--- src/rtl/dmix_cfg_pkg.sv ---
// -----------------------------------------------------------------------------
// dmix_cfg_pkg
// Shared definitions for the mixer configuration register file: register
// addresses, SPI frame geometry and the SPI slave FSM state type.
// No ports (package).
// -----------------------------------------------------------------------------
package dmix_cfg_pkg;

    // Register map (7-bit addresses)
    localparam logic [6:0] ADDR_ID       = 7'h00;
    localparam logic [6:0] ADDR_STATUS   = 7'h01;
    localparam logic [6:0] ADDR_CTRL     = 7'h02;
    localparam logic [6:0] ADDR_VOL_BASE = 7'h10;

    // Frame geometry: 8-bit command (W + address) then 16 data bits, MSB first
    localparam int         W_BIT      = 7;
    localparam int         FRAME_LEN  = 24;
    localparam logic [4:0] CMD_LEN    = 5'd8;
    localparam logic [4:0] CMD_LAST   = 5'd7;
    localparam logic [4:0] FRAME_LAST = 5'd23;

    typedef enum logic [1:0] {
        ST_IDLE = 2'd0,
        ST_CMD  = 2'd1,
        ST_DATA = 2'd2,
        ST_SKIP = 2'd3
    } spi_state_e;

endpackage

--- src/rtl/spi_cfg_regs_if.sv ---
// -----------------------------------------------------------------------------
// spi_cfg_regs_if
// SPI bus bundle between an external master and the configuration slave.
//   spi_sclk_i  : SPI clock, mode 0, asynchronous to the system clock
//   spi_mosi_i  : master-out data
//   spi_ss_i    : slave select, active-low
//   spi_miso_o  : slave-out data
// -----------------------------------------------------------------------------
interface spi_cfg_regs_if;
    logic spi_sclk_i;
    logic spi_mosi_i;
    logic spi_ss_i;
    logic spi_miso_o;

    modport master (
        output spi_sclk_i,
        output spi_mosi_i,
        output spi_ss_i,
        input  spi_miso_o
    );

    modport slave (
        input  spi_sclk_i,
        input  spi_mosi_i,
        input  spi_ss_i,
        output spi_miso_o
    );
endinterface

--- src/rtl/spi_slave_if.sv ---
// -----------------------------------------------------------------------------
// spi_slave_if
// Oversampling SPI mode-0 slave. Synchronizes the bus into clk245760, detects
// sclk/ss edges and decodes 24-bit frames into a write strobe and a read
// request toward the register file.
//   clk245760, rst : system clock, synchronous active-high reset
//   spi            : SPI bus (slave side), MISO is registered here
//   o_wr_stb       : one-cycle write request on the 24th sclk rise of a write
//   o_wr_addr/data : write address and data, valid with o_wr_stb
//   o_rd_req       : one-cycle read request when a read command is latched
//   o_rd_addr      : read address, valid with o_rd_req
//   i_rd_data      : read data returned combinationally for o_rd_addr
// -----------------------------------------------------------------------------
module spi_slave_if
    import dmix_cfg_pkg::*;
(
    input  logic                 clk245760,
    input  logic                 rst,
    spi_cfg_regs_if.slave        spi,
    output logic                 o_wr_stb,
    output logic [6:0]           o_wr_addr,
    output logic [15:0]          o_wr_data,
    output logic                 o_rd_req,
    output logic [6:0]           o_rd_addr,
    input  logic [15:0]          i_rd_data
);

    logic       r_sclk_meta, r_sclk_sync, r_sclk_hist;
    logic       r_ss_meta, r_ss_sync, r_ss_hist;
    logic       r_mosi_meta, r_mosi_sync;
    logic [1:0] r_settle;
    logic       r_armed;

    spi_state_e r_state, w_state_nxt;
    logic [4:0]  r_bitcnt, w_bitcnt_nxt;
    logic [15:0] r_shift, w_shift_nxt;
    logic [7:0]  r_cmd, w_cmd_nxt;
    logic [15:0] r_shadow, w_shadow_nxt;
    logic        r_miso, w_miso_nxt;

    logic        w_sclk_rise, w_sclk_fall, w_ss_fall, w_ss_rise;
    logic [15:0] w_shift_in;

    assign w_sclk_rise = r_sclk_sync & ~r_sclk_hist;
    assign w_sclk_fall = ~r_sclk_sync & r_sclk_hist;
    assign w_ss_fall   = ~r_ss_sync & r_ss_hist;
    assign w_ss_rise   = r_ss_sync & ~r_ss_hist;
    assign w_shift_in  = {r_shift[14:0], r_mosi_sync};

    assign o_wr_addr      = r_cmd[6:0];
    assign o_wr_data      = w_shift_in;
    assign o_rd_addr      = w_shift_in[6:0];
    assign spi.spi_miso_o = r_miso;

    // Input synchronizers and edge-history flops, reset to the idle bus level
    always_ff @(posedge clk245760) begin
        if (rst) begin
            r_sclk_meta <= 1'b0;
            r_sclk_sync <= 1'b0;
            r_sclk_hist <= 1'b0;
            r_ss_meta   <= 1'b1;
            r_ss_sync   <= 1'b1;
            r_ss_hist   <= 1'b1;
            r_mosi_meta <= 1'b0;
            r_mosi_sync <= 1'b0;
        end else begin
            r_sclk_meta <= spi.spi_sclk_i;
            r_sclk_sync <= r_sclk_meta;
            r_sclk_hist <= r_sclk_sync;
            r_ss_meta   <= spi.spi_ss_i;
            r_ss_sync   <= r_ss_meta;
            r_ss_hist   <= r_ss_sync;
            r_mosi_meta <= spi.spi_mosi_i;
            r_mosi_sync <= r_mosi_meta;
        end
    end

    // Arm frame start only once ss has genuinely been seen high after reset;
    // the forced-high reset value of the ss flops would otherwise fake a
    // falling edge when rst is released in the middle of a frame.
    always_ff @(posedge clk245760) begin
        if (rst) begin
            r_settle <= 2'd0;
            r_armed  <= 1'b0;
        end else begin
            if (r_settle != 2'd3) begin
                r_settle <= r_settle + 2'd1;
            end
            if ((r_settle == 2'd3) && r_ss_sync) begin
                r_armed <= 1'b1;
            end
        end
    end

    // Frame FSM next-state, shift/shadow update and decode strobes
    always_comb begin
        w_state_nxt  = r_state;
        w_bitcnt_nxt = r_bitcnt;
        w_shift_nxt  = r_shift;
        w_cmd_nxt    = r_cmd;
        w_shadow_nxt = r_shadow;
        w_miso_nxt   = r_miso;
        o_wr_stb     = 1'b0;
        o_rd_req     = 1'b0;

        case (r_state)
            ST_IDLE: begin
                w_miso_nxt = 1'b0;
                if (r_armed && w_ss_fall) begin
                    w_state_nxt  = ST_CMD;
                    w_bitcnt_nxt = 5'd0;
                end else begin
                    w_state_nxt = ST_IDLE;
                end
            end
            ST_CMD: begin
                w_miso_nxt = 1'b0;
                if (w_sclk_rise) begin
                    w_shift_nxt  = w_shift_in;
                    w_bitcnt_nxt = r_bitcnt + 5'd1;
                    if (r_bitcnt == CMD_LAST) begin
                        w_cmd_nxt   = w_shift_in[7:0];
                        w_state_nxt = ST_DATA;
                        if (!w_shift_in[W_BIT]) begin
                            o_rd_req     = 1'b1;
                            w_shadow_nxt = i_rd_data;
                            w_miso_nxt   = i_rd_data[15];
                        end else begin
                            w_shadow_nxt = 16'h0000;
                        end
                    end else begin
                        w_state_nxt = ST_CMD;
                    end
                end else begin
                    w_state_nxt = ST_CMD;
                end
            end
            ST_DATA: begin
                if (w_sclk_rise) begin
                    w_shift_nxt  = w_shift_in;
                    w_bitcnt_nxt = r_bitcnt + 5'd1;
                    if (r_bitcnt == FRAME_LAST) begin
                        o_wr_stb    = r_cmd[W_BIT];
                        w_state_nxt = ST_SKIP;
                        w_miso_nxt  = 1'b0;
                    end else begin
                        w_state_nxt = ST_DATA;
                    end
                end else if (w_sclk_fall && (r_bitcnt > CMD_LEN)) begin
                    // The fall right after the command byte is skipped so
                    // the master sees shadow[15] on the first data rise.
                    w_shadow_nxt = {r_shadow[14:0], 1'b0};
                    w_miso_nxt   = r_shadow[14];
                end else begin
                    w_state_nxt = ST_DATA;
                end
            end
            ST_SKIP: begin
                w_miso_nxt  = 1'b0;
                w_state_nxt = ST_SKIP;
            end
            default: begin
                w_miso_nxt  = 1'b0;
                w_state_nxt = ST_IDLE;
            end
        endcase

        // ss release ends any frame; a coincident 24th rise was handled above
        if (w_ss_rise) begin
            w_state_nxt = ST_IDLE;
            w_miso_nxt  = 1'b0;
        end else begin
            w_state_nxt = w_state_nxt;
        end
    end

    // Frame FSM state and datapath registers
    always_ff @(posedge clk245760) begin
        if (rst) begin
            r_state  <= ST_IDLE;
            r_bitcnt <= 5'd0;
            r_shift  <= 16'h0000;
            r_cmd    <= 8'h00;
            r_shadow <= 16'h0000;
            r_miso   <= 1'b0;
        end else begin
            r_state  <= w_state_nxt;
            r_bitcnt <= w_bitcnt_nxt;
            r_shift  <= w_shift_nxt;
            r_cmd    <= w_cmd_nxt;
            r_shadow <= w_shadow_nxt;
            r_miso   <= w_miso_nxt;
        end
    end

endmodule

--- src/rtl/spi_cfg_regs.sv ---
// -----------------------------------------------------------------------------
// spi_cfg_regs
// SPI-configurable register file for the mixer: per-slot volume words, a
// global mute and read-only ID / S/PDIF status words.
//   clk245760, rst : system clock, synchronous active-high reset
//   spi            : SPI bus (slave side)
//   locked_i       : per-channel S/PDIF lock
//   rate_i         : per-channel rate code, channel c at [4c+3:4c]
//   vol_o          : volume slots, slot k at [16k+15:16k] (2c = L, 2c+1 = R)
//   mute_o         : global mute
// -----------------------------------------------------------------------------
module spi_cfg_regs
    import dmix_cfg_pkg::*;
#(
    parameter int          NUM_CH    = 1,
    parameter logic [15:0] VOL_RESET = 16'h00ff,
    parameter logic [15:0] ID_VALUE  = 16'hda01
) (
    input  logic                   clk245760,
    input  logic                   rst,
    spi_cfg_regs_if.slave          spi,
    input  logic [NUM_CH-1:0]      locked_i,
    input  logic [4*NUM_CH-1:0]    rate_i,
    output logic [NUM_CH*32-1:0]   vol_o,
    output logic                   mute_o
);

    localparam int NSLOT   = 2 * NUM_CH;
    localparam int RATE_W  = (4 * NUM_CH < 8) ? 4 * NUM_CH : 8;

    logic                 w_wr_stb;
    logic [6:0]           w_wr_addr;
    logic [15:0]          w_wr_data;
    logic                 w_rd_req;
    logic [6:0]           w_rd_addr;
    logic [15:0]          w_rd_data;
    logic [15:0]          w_status;
    logic [7:0]           w_rate8;
    logic [NSLOT*16-1:0]  r_vol;
    logic                 r_mute;

    spi_slave_if u_slave (
        .clk245760 (clk245760),
        .rst       (rst),
        .spi       (spi),
        .o_wr_stb  (w_wr_stb),
        .o_wr_addr (w_wr_addr),
        .o_wr_data (w_wr_data),
        .o_rd_req  (w_rd_req),
        .o_rd_addr (w_rd_addr),
        .i_rd_data (w_rd_data)
    );

    // Rate codes of ch0/ch1 zero-padded into the upper status byte
    assign w_rate8 = 8'(rate_i[RATE_W-1:0]);

    // STATUS word: lock bits low, rate byte high
    always_comb begin
        w_status                = 16'h0000;
        w_status[NUM_CH-1:0]    = locked_i;
        w_status[15:8]          = w_rate8;
    end

    // Read mux; unmapped addresses return zero
    always_comb begin
        w_rd_data = 16'h0000;
        if (w_rd_req) begin
            case (w_rd_addr)
                ADDR_ID:     w_rd_data = ID_VALUE;
                ADDR_STATUS: w_rd_data = w_status;
                ADDR_CTRL:   w_rd_data = {15'h0000, r_mute};
                default: begin
                    for (int k = 0; k < NSLOT; k++) begin
                        if (w_rd_addr == (ADDR_VOL_BASE + 7'(k))) begin
                            w_rd_data = r_vol[16*k +: 16];
                        end else begin
                            w_rd_data = w_rd_data;
                        end
                    end
                end
            endcase
        end else begin
            w_rd_data = 16'h0000;
        end
    end

    // Writable registers; reset takes priority over a commit
    always_ff @(posedge clk245760) begin
        if (rst) begin
            r_vol  <= {NSLOT{VOL_RESET}};
            r_mute <= 1'b0;
        end else if (w_wr_stb) begin
            if (w_wr_addr == ADDR_CTRL) begin
                r_mute <= w_wr_data[0];
            end
            for (int k = 0; k < NSLOT; k++) begin
                if (w_wr_addr == (ADDR_VOL_BASE + 7'(k))) begin
                    r_vol[16*k +: 16] <= w_wr_data;
                end
            end
        end
    end

    assign vol_o  = r_vol;
    assign mute_o = r_mute;

endmodule
--- src/flat_wrapper.sv ---
// flat-port wrapper written by rule: the top's interface ports become plain ports
module spi_cfg_regs_flat import dmix_cfg_pkg::*;
#(
    parameter int          NUM_CH    = 1,
    parameter logic [15:0] VOL_RESET = 16'h00ff,
    parameter logic [15:0] ID_VALUE  = 16'hda01
)
  (clk245760, rst, locked_i, rate_i, vol_o, mute_o, spi_spi_sclk_i, spi_spi_mosi_i, spi_spi_ss_i, spi_spi_miso_o);
  spi_cfg_regs_if spi_i ();
  input  logic clk245760;
  input  logic rst;
  input  logic [NUM_CH-1:0] locked_i;
  input  logic [4*NUM_CH-1:0] rate_i;
  output logic [NUM_CH*32-1:0] vol_o;
  output logic mute_o;
  input wire logic [$bits(spi_i.spi_sclk_i)-1:0] spi_spi_sclk_i;
  input wire logic [$bits(spi_i.spi_mosi_i)-1:0] spi_spi_mosi_i;
  input wire logic [$bits(spi_i.spi_ss_i)-1:0] spi_spi_ss_i;
  output wire logic [$bits(spi_i.spi_miso_o)-1:0] spi_spi_miso_o;
  assign spi_i.spi_sclk_i = spi_spi_sclk_i;
  assign spi_i.spi_mosi_i = spi_spi_mosi_i;
  assign spi_i.spi_ss_i = spi_spi_ss_i;
  assign spi_spi_miso_o = spi_i.spi_miso_o;
  spi_cfg_regs #(.NUM_CH(NUM_CH), .VOL_RESET(VOL_RESET), .ID_VALUE(ID_VALUE)) u_core (.clk245760(clk245760), .rst(rst), .spi(spi_i), .locked_i(locked_i), .rate_i(rate_i), .vol_o(vol_o), .mute_o(mute_o));
endmodule
--- config.mk ---
export PLATFORM = asap7
export DESIGN_NAME = spi_cfg_regs_flat
export DESIGN_NICKNAME = d
export VERILOG_FILES = /design/src/rtl/dmix_cfg_pkg.sv /design/src/rtl/spi_cfg_regs_if.sv /design/src/rtl/spi_slave_if.sv /design/src/rtl/spi_cfg_regs.sv /design/src/flat_wrapper.sv
export SDC_FILE = /design/constraint.sdc
export NUM_CORES = 1
export LEC_CHECK = 0
export BUFFER_PORTS_ARGS = -buffer_cell BUFx2_ASAP7_75t_R
export CAP_MARGIN = 20
export CORE_ASPECT_RATIO = 1.1
export CORE_MARGIN = 1.2
export CORE_UTILIZATION = 35
export CORNER = WC
export CTS_CLUSTER_DIAMETER = 8
export DETAILED_ROUTE_END_ITERATION = 16
export PLACE_DENSITY_LB_ADDON = 0.15
export REMOVE_ABC_BUFFERS = 1
export SKIP_CTS_REPAIR_TIMING = 1
export SLEW_MARGIN = 10
export SYNTH_ARGS = -nofsm -noshare
export SYNTH_HDL_FRONTEND = slang
export SYNTH_SLANG_ARGS = --single-unit
--- constraint.sdc ---
# times in ps, capacitances in fF
create_clock -name clk245760 -period 1130 [get_ports clk245760]
set_clock_uncertainty 5 [all_clocks]
set_input_delay 282.5 -clock clk245760 [delete_from_list [all_inputs] [get_ports clk245760]]
set_output_delay 282.5 -clock clk245760 [all_outputs]
set_load 5 [all_outputs]
# --- Yosys cells after proc, flatten, opt, wreduce, memory -nomap -nowiden ---
# Cells that the tools add are included.
totals:
  out_inout_bits: 34
  word_cells: 105
  register_bits: 90
op_classes:
  mux: 34
  n_bitwise: 8
  addsub: 2
  n_reduce_logical: 18
  n_eq_ne: 23
  n_lt_le_gt_ge: 1
ops:
  columns: ["op", "count"]
  rows:
  - ["$mux W15", 5]
  - ["$mux W16", 3]
  - ["$pmux W16 S3", 1]
  - ["$pmux W15 S2", 1]
  - ["$eq A7 B5 Y1 const B", 4]
  - ["$mux W1", 15]
  - ["$eq A7 B2 Y1 const B", 2]
  - ["$ne A2 B2 Y1 const B", 6]
  - ["$mux W5", 2]
  - ["$pmux W5 S2", 1]
  - ["$reduce_and A2 Y1", 5]
  - ["$ne A3 B3 Y1 const B", 3]
  - ["$mux W2", 4]
  - ["$pmux W2 S4", 1]
  - ["$eq A7 B1 Y1 const B", 1]
  - ["$logic_not A7 Y1", 1]
  - ["$eq A2 B2 Y1 const B", 3]
  - ["$reduce_and A3 Y1", 2]
  - ["$reduce_or A2 Y1", 3]
  - ["$add A5 B1 Y5 const B", 1]
  - ["$eq A5 B3 Y1 const B", 1]
  - ["$eq A5 B5 Y1 const B", 1]
  - ["$gt A5 B4 Y1 const B", 1]
  - ["$reduce_and A5 Y1", 1]
  - ["9 further kinds", 18]

# --- Logic depth before layout (Yosys ltp) ---
# Gate-level depths: netlist of run 1.
depth:
  ltp_word: 9
  depth_mapped: 9
  depth_no_buf: 5

# --- Cells and area by module ---
# From an unflattened synthesis of run 1, not the netlist that was laid out.
unflattened:
  cells_unflattened: 581
  hier_area_um2: 70.611
by_module_without_submodules:
  columns: ["mod", "cells_each", "area_each_um2", "instances", "seq_area_each_um2"]
  rows:
  - ["spi_slave_if", 316, 40.328, 1, 16.621]
  - ["spi_cfg_regs", 265, 30.283, 1, 9.623]

# --- Worst setup path after synthesis of run 1 ---
# Ideal clock, no wire load.
synth_path:
  path_type: "register to register"
  start: "register u_core.u_slave.r_bitcnt[0]"
  end: "register u_core.u_slave.r_shadow[11]"
  path_stages_with_launch: 10
  synth_period_minus_slack_ps: 506.5
  setup_ps: 27.3
  slack_ps: 623.5
  t_arrival_ps: 474.2
  t_required_ps: 1097.7
  path_cell_list: "DFFHQNx1 > BUFx6f > OR2x2 > OR5x1 > OR5x1 > BUFx6f > BUFx12f > OAI22x1 > OA211x2 > BUFx3"
synth_between:
  elab_chain_cells: 9
  elab_cells_between_ends: 14
synth_rtl:
  columns: ["element", "line", "rtl"]
  rows:
  - ["start: declaration", "spi_slave_if.sv:35", "logic [4:0] r_bitcnt, w_bitcnt_nxt;"]
  - ["start signal: assignment", "spi_slave_if.sv:188", "r_bitcnt <= w_bitcnt_nxt;"]
  - ["$eq A5 B3 Y1", "spi_slave_if.sv:121", "if (r_bitcnt == CMD_LAST) begin"]
  - ["$mux W1", "spi_slave_if.sv:121", null]
  - ["$mux W1", "spi_slave_if.sv:118", "if (w_sclk_rise) begin"]
  - ["$mux W1", "spi_slave_if.sv:106", "case (r_state)"]
  - ["$mux W16", "spi_cfg_regs.sv:67", "if (w_rd_req) begin"]
  - ["$mux W15", "spi_slave_if.sv:124", "if (!w_shift_in[W_BIT]) begin"]
  - ["$mux W15", "spi_slave_if.sv:121", null]
  - ["$mux W15", "spi_slave_if.sv:118", null]
  - ["$pmux W15 S2", "spi_slave_if.sv:106", null]
  - ["end signal: assignment", "spi_slave_if.sv:191", "r_shadow <= w_shadow_nxt;"]
  - ["end: declaration", "spi_slave_if.sv:38", "logic [15:0] r_shadow, w_shadow_nxt;"]
# Several ways; a longest one is shown, not always the timed one. The select of a mux whose other input is x is not followed.
# A chain may end at the register's enable or synchronous reset.

==> results.sh, run 1 <==
export IMPL_clock_latency_ps=97
export IMPL_status="finished, final reports clean"
export IMPL_dieHeight_um=16.8
export IMPL_die_x_um=15.5
export IMPL_yosysTopAreaCell="DFFHQNx1"
export IMPL_synthTopCellsByCount="90 x DFFHQNx1, 80 x INVx1, 63 x BUFx2, 55 x NAND2x1, 43 x OR3x1"
export IMPL_grt_pass1_wl_um=2160
export IMPL_area_growth_pct=4.66
export IMPL_drv_cap=0
export IMPL_hp_class="flop to flop"
export IMPL_avgRoutedWirePerCell_um=2.18
export IMPL_layout_nets=530
export IMPL_cts_htree_levels=3
export IMPL_finalCritPeriodShare_pct=53.2
export IMPL_drt_initial_drc_count=88
export IMPL_synth_top_flop_cell="DFFHQNx1"
export IMPL_vdd_ir_drop_worst_mv=0.571
export IMPL_grt_max_degree=31
export IMPL_cts_tree="done"
export IMPL_syn_inst=532
export IMPL_vias=4372
export IMPL_place_hpwl_um=924
export IMPL_drive_above_1_share_pct=29.3
export IMPL_clockBufferDepth=2
export IMPL_yosysUniqueCellTypes=32
export IMPL_grt_usage_pct=6.47
export IMPL_synthArstFlopShare_pct=0
export IMPL_path_clk_slew_ps=39
export IMPL_relSlewSlack_pct=32.4
export IMPL_first_pass_iters=4
export IMPL_post_synth_top_count_cell="DFFHQNx1"
export IMPL_gr_usage_m3_pct=12.1
export IMPL_gr_total_overflow=0
export IMPL_yosysSeqAreaShare_pct=39.6
export IMPL_hold_viol=0
export IMPL_worst_slew_pin_slew_ps=216
export IMPL_core_area_um2=183
export IMPL_clock_root_buffer="BUFx4"
export IMPL_stdcell_count=629
export IMPL_drv_slew=0
export IMPL_netlist_area_um2=66.3
export IMPL_synth_warnings=1
export IMPL_m2_usage_pct=15.8
export IMPL_synth_area_per_cell_um2=0.125
export IMPL_use_m4_pct=1.68
export IMPL_diodes=0
export IMPL_start_util_pct=36.1
export IMPL_critPathKind="input port to flop"
export IMPL_grt_pass1_vias=4080
export IMPL_clock_sinks=90
export IMPL_io_pin_count=44
export IMPL_crit_fanout=30
export IMPL_worstSetupEndpointType="flop"
export IMPL_viasPerCell=6.95
export IMPL_dpl_cell_count=613
export IMPL_top_usage_layer="M2"
export IMPL_setup_tns_ps=0
export IMPL_startpoint_type="input port"
export IMPL_ant_nets=0
export IMPL_rsz0062_at_grt="false"
export IMPL_max_freq_mhz=1660
export IMPL_wirelength_um=1370
export IMPL_cp_arrival_ps=670
export IMPL_dieArea_um2=261
export IMPL_required_ps=1200
export IMPL_routabilityCongestion=0.543
export IMPL_numCtsBuffers=9
export IMPL_drc=0
export IMPL_layout_min_cycle_time_ps=601
export IMPL_ys_ff_latch=90
export IMPL_p_per_area_nw_per_um2=1910
export IMPL_rows=52
export IMPL_synth_top_area_share_pct=39.6
export IMPL_setup_viol=0
export IMPL_leakage_nw=912
export IMPL_io_buffer_count=43
export IMPL_synthTopCellsByArea="DFFHQNx1 40%, NAND2x1 7.3%, BUFx2 6.9%"
registers in the layout, indices dropped and copies added, names as in the netlist:
name	flops
u_core.u_slave.r_cmd	8
u_core.mute_o	1
u_core.u_slave.r_ss_sync	1
u_core.u_slave.r_ss_meta	1
u_core.u_slave.r_sclk_sync	1
u_core.u_slave.r_shift	15
u_core.u_slave.r_ss_hist	1
u_core.u_slave.r_armed	1
u_core.u_slave.r_sclk_meta	1
u_core.u_slave.r_sclk_hist	1
u_core.u_slave.r_state	2
u_core.u_slave.spi.spi_miso_o	1
u_core.u_slave.r_mosi_sync	1
u_core.u_slave.r_settle	2
u_core.u_slave.r_mosi_meta	1
u_core.vol_o	32
u_core.u_slave.r_bitcnt	5
u_core.u_slave.r_shadow	15
final timing paths:
kind                                                 from                                       to  slack (ps)  depth (start not counted)
setup / recovery                                      rst             u_core.vol_o[6]$_SDFFE_PP1P_         529                          5
hold / removal        u_core.u_slave.r_ss_meta$_SDFF_PP1_      u_core.u_slave.r_ss_sync$_SDFF_PP1_          62                          1
setup reg to reg  u_core.u_slave.r_bitcnt[0]$_SDFFE_PP0P_  u_core.u_slave.r_shadow[1]$_SDFFE_PP0P_         552                          6
hold reg to reg       u_core.u_slave.r_ss_meta$_SDFF_PP1_      u_core.u_slave.r_ss_sync$_SDFF_PP1_          62                          1
where the power goes:
part	switching (mW)	internal, mW	leakage (nW)
combinational	0.00264	0.00146	629
sequential	0.000491	0.0740	243
clock	0.0266	0.0265	40.1
layer usage:
| layer | vias up | wire length (µm) | share of wire [%] |
|---|---|---|---|
| M7 | - | 0 | 0 |
| M1 | 1737 | - | - |
| M2 | 2406 | 620 | 45 |
| M6 | 0 | 0 | 0 |
| M5 | 0 | 32 | 2.3 |
| M3 | 194 | 630 | 46 |
| M4 | 35 | 88 | 6.4 |
stage by stage:
step	power [mW]	hold WS [ps]	area (µm²)	utilization, %	setup WS [ps]
2_1_floorplan	0.0809	62.4	60.5	-	498
3_3_place_gp	0.0828	63.3	67.2	36.6	430
3_5_place_dp	0.0828	63.0	67.2	36.6	424
4_1_cts	0.134	62.8	69.4	37.8	532
5_1_grt	0.136	64.8	69.4	37.8	513
6_report	0.133	62.4	69.4	37.8	529
area by class of cell:
cell class                 instances  area, µm²
clock buffer                      13       1.88
clock inverter                     3      0.292
fill                             930        114
inverter                          80       3.51
multi-input combinational        288       30.7
sequential                        90       26.2
tap                              104       3.03
timing repair buffer              51       3.72
critical path, cell delays in order:
cell and delay, ps:
BUFx2 86, INVx2 108, BUFx2 100, NAND2x1 42
OA21x2 42
cells by family (layout without fill, tap and decap cells):
logic type / Yosys count / after routing / share of synthesized area (%)
flops: 90 / 90 / 39.6
simple gates: 165 / 165 / 23.4
compound gates: 120 / 120 / 22.2
buf+inv: 154 / 147 / 14.1
xor+xnor: 3 / 3 / 0.725
layout by cell type, fill, tap and decap left out, types with 2 or more instances in the layout:
master	n
DFFHQNx1	90
INVx1	79
NAND2x1	55
BUFx2	51
OR3x1	43
OA211x2	39
NOR2x1	21
OA21x2	20
AO21x1	15
OAI22x1	14
AND2x2	10
NOR3x1	9
AND4x1	9
OA22x2	9
BUFx4	9
AND3x1	6
AO32x1	6
AND5x1	5
OR5x1	4
AOI21x1	4
XNOR2x2	3
AOI221x1	3
OR2x2	2
AOI211x1	2
OA221x2	2
OAI21x1	2
AOI22x1	2
BUFx10	2
(Power assumes the default switching activity.)
==> run 2: changes to the inputs <==
Clock period 1130 ps to 520 ps, I/O delays scaled along.
==> run 2 against run 1 <==
Combinational power is 120% higher. Count of clock-buffer cells in the layout stayed put. Global-route usage is 0.11 points higher. Critical path type is now flop to flop. Critical endpoint is now u_core.u_slave.r_shadow[5]$_SDFFE_PP0P_. Largest power group unchanged.
==> results.sh, run 2 (synthesis results as in run 1) <==
export IMPL_status="finished, final reports clean"
export IMPL_grt_max_degree=50
export IMPL_drt_initial_drc_count=126
export IMPL_largest_reg_flops=32
export IMPL_reg2reg_depth=6
export IMPL_max_freq_mhz=2050
export IMPL_dpl_cell_area_um2=68.7
export IMPL_final_fill_count=955
export IMPL_gr_total_overflow=0
export IMPL_hold_viol=0
export IMPL_crit_fanout=16
export IMPL_switchingPower_uw=65.6
export IMPL_wl_m4_um=81
export IMPL_dr_wl_m3_um=646
export IMPL_rows=52
export IMPL_r2r_end="u_core.u_slave.r_shadow[5]$_SDFFE_PP0P_"
export IMPL_grt_pass1_wl_um=2180
export IMPL_pwr_share_clk_pct=39.6
export IMPL_finalCritPeriodShare_pct=93.8
export IMPL_cts_tree="done"
export IMPL_wl_m2_um=625
export IMPL_stdcell_count=644
export IMPL_leakage_nw=951
export IMPL_clockBufferDepth=2
export IMPL_cp_arrival_ps=558
export IMPL_rr_startpoint="u_core.u_slave.r_bitcnt[0]$_SDFFE_PP0P_"
export IMPL_layout_min_cycle_time_ps=488
export IMPL_r2r_slack_ps=32
export IMPL_worst_slew_pin_slew_ps=171
export IMPL_numCtsBuffers=9
export IMPL_worstSetupEndpointType="flop"
export IMPL_avgRoutedWirePerCell_um=2.16
export IMPL_drv_slew=0
export IMPL_area_growth_pct=6.73
export IMPL_place_hpwl_um=960
export IMPL_layout_common_cells="90 x DFFHQNx1, 79 x INVx1, 58 x BUFx2"
export IMPL_multi_input_area_um2=30.7
export IMPL_io_pin_count=44
export IMPL_viasPerCell=7.00
export IMPL_wirelength_um=1390
export IMPL_routabilityCongestion=0.547
export IMPL_vdd_ir_drop_worst_mv=1.13
export IMPL_drc=0
export IMPL_required_ps=590
export IMPL_dieHeight_um=16.8
export IMPL_vias=4508
export IMPL_power_uw=285
export IMPL_path_clk_slew_ps=43
export IMPL_setup_viol=0
export IMPL_cts_htree_levels=3
export IMPL_worstHoldStart="spi_spi_mosi_i"
export IMPL_fin_ws_ps=32.1
export IMPL_grt_pass1_vias=4178
export IMPL_grt_usage_pct=6.58
export IMPL_hp_class="input port to flop"
export IMPL_relSlewSlack_pct=46.4
export IMPL_p_int_uw=219
export IMPL_clock_root_buffer="BUFx4"
export IMPL_dpl_cell_count=628
export IMPL_core_area_um2=183
export IMPL_rsz0062_at_grt="false"
export IMPL_p_seq_share_pct=56.8
export IMPL_first_pass_iters=4
export IMPL_layout_nets=545
export IMPL_final_common_cell="DFFHQNx1"
export IMPL_p_comb_share_pct=3.6
export IMPL_preCtsSetupSlack_ps=38.1
export IMPL_io_buffer_count=43
export IMPL_whs_path_depth=2
export IMPL_clock_sinks=90
export IMPL_clock_latency_ps=98
export IMPL_p_per_area_nw_per_um2=4030
export IMPL_swShare_pct=23.0
export IMPL_die_x_um=15.5
export IMPL_ant_nets=0
export IMPL_seqCellArea_um2=26.2
export IMPL_critPathKind="flop to flop"
export IMPL_start_util_pct=36.1
export IMPL_postLayoutCellArea_um2=70.8
export IMPL_startpoint_type="flop"
export IMPL_drv_cap=0
export IMPL_min_to="u_core.u_slave.r_mosi_meta$_SDFF_PP0_"
export IMPL_dieArea_um2=261
export IMPL_diodes=0
export IMPL_drive_above_1_share_pct=31.3
-- run 2: layer usage --
layer  up-vias  part of all wire, %  track usage, %
M7           -                    0               0
M6           0                    0               0
M5           0                  2.7            2.28
M4          33                  5.8            1.38
M3         197                   46            12.3
M2        2511                   45            16.2
M1        1767                    -               -
-- run 2: layout make-up --
| class | count | share of cell area, % |
|---|---|---|
| Timing Repair Buffer | 66 | 7.29 |
| Multi-Input combinational cell | 288 | 43.4 |
| Tap cell | 104 | 4.28 |
| Inverter | 80 | 4.96 |
| Clock buffer | 13 | 2.53 |
| Clock inverter | 3 | 0.433 |
| Sequential cell | 90 | 37.1 |
-- run 2: worst max path at each step --
stage                                                       start                                        to
after global placement    u_core.u_slave.r_bitcnt[1]$_SDFFE_PP0P_             u_core.vol_o[10]$_SDFFE_PP0P_
after global routing      u_core.u_slave.r_bitcnt[0]$_SDFFE_PP0P_   u_core.u_slave.r_shadow[8]$_SDFFE_PP0P_
final                     u_core.u_slave.r_bitcnt[0]$_SDFFE_PP0P_   u_core.u_slave.r_shadow[5]$_SDFFE_PP0P_
after floorplan           u_core.u_slave.r_bitcnt[0]$_SDFFE_PP0P_  u_core.u_slave.r_shadow[10]$_SDFFE_PP0P_
after detailed placement  u_core.u_slave.r_bitcnt[1]$_SDFFE_PP0P_             u_core.vol_o[10]$_SDFFE_PP0P_
after CTS                 u_core.u_slave.r_bitcnt[1]$_SDFFE_PP0P_             u_core.vol_o[10]$_SDFFE_PP0P_
-- run 2: critical path, cell delays in order (launching register included) --
cell and delay [ps]:
DFFHQNx1 108, BUFx2 48, AO31x2 33, AOI211x1 35, AND2x2 70, NOR2x1 90, OA211x2 71
-- run 2: power by group through the flow --
stage	Clock (mW)	Combinational (mW)	Sequential (mW)
after global routing	0.120	0.0108	0.162
after global placement	0	0.0102	0.169
after detailed placement	0	0.0102	0.169
after CTS	0.115	0.0103	0.162
final	0.113	0.0102	0.162
after floorplan	0	0.00586	0.169
-- run 2: stage by stage --
stage               setup TNS [ps]  util (%)  hold WS, ps
floorplan                     -756         -         62.4
global placement                 0      37.4         64.3
detailed placement               0      37.4         65.3
CTS                              0      38.6         46.6
global route                     0      38.6         42.7
finish                           0      38.6         52.8
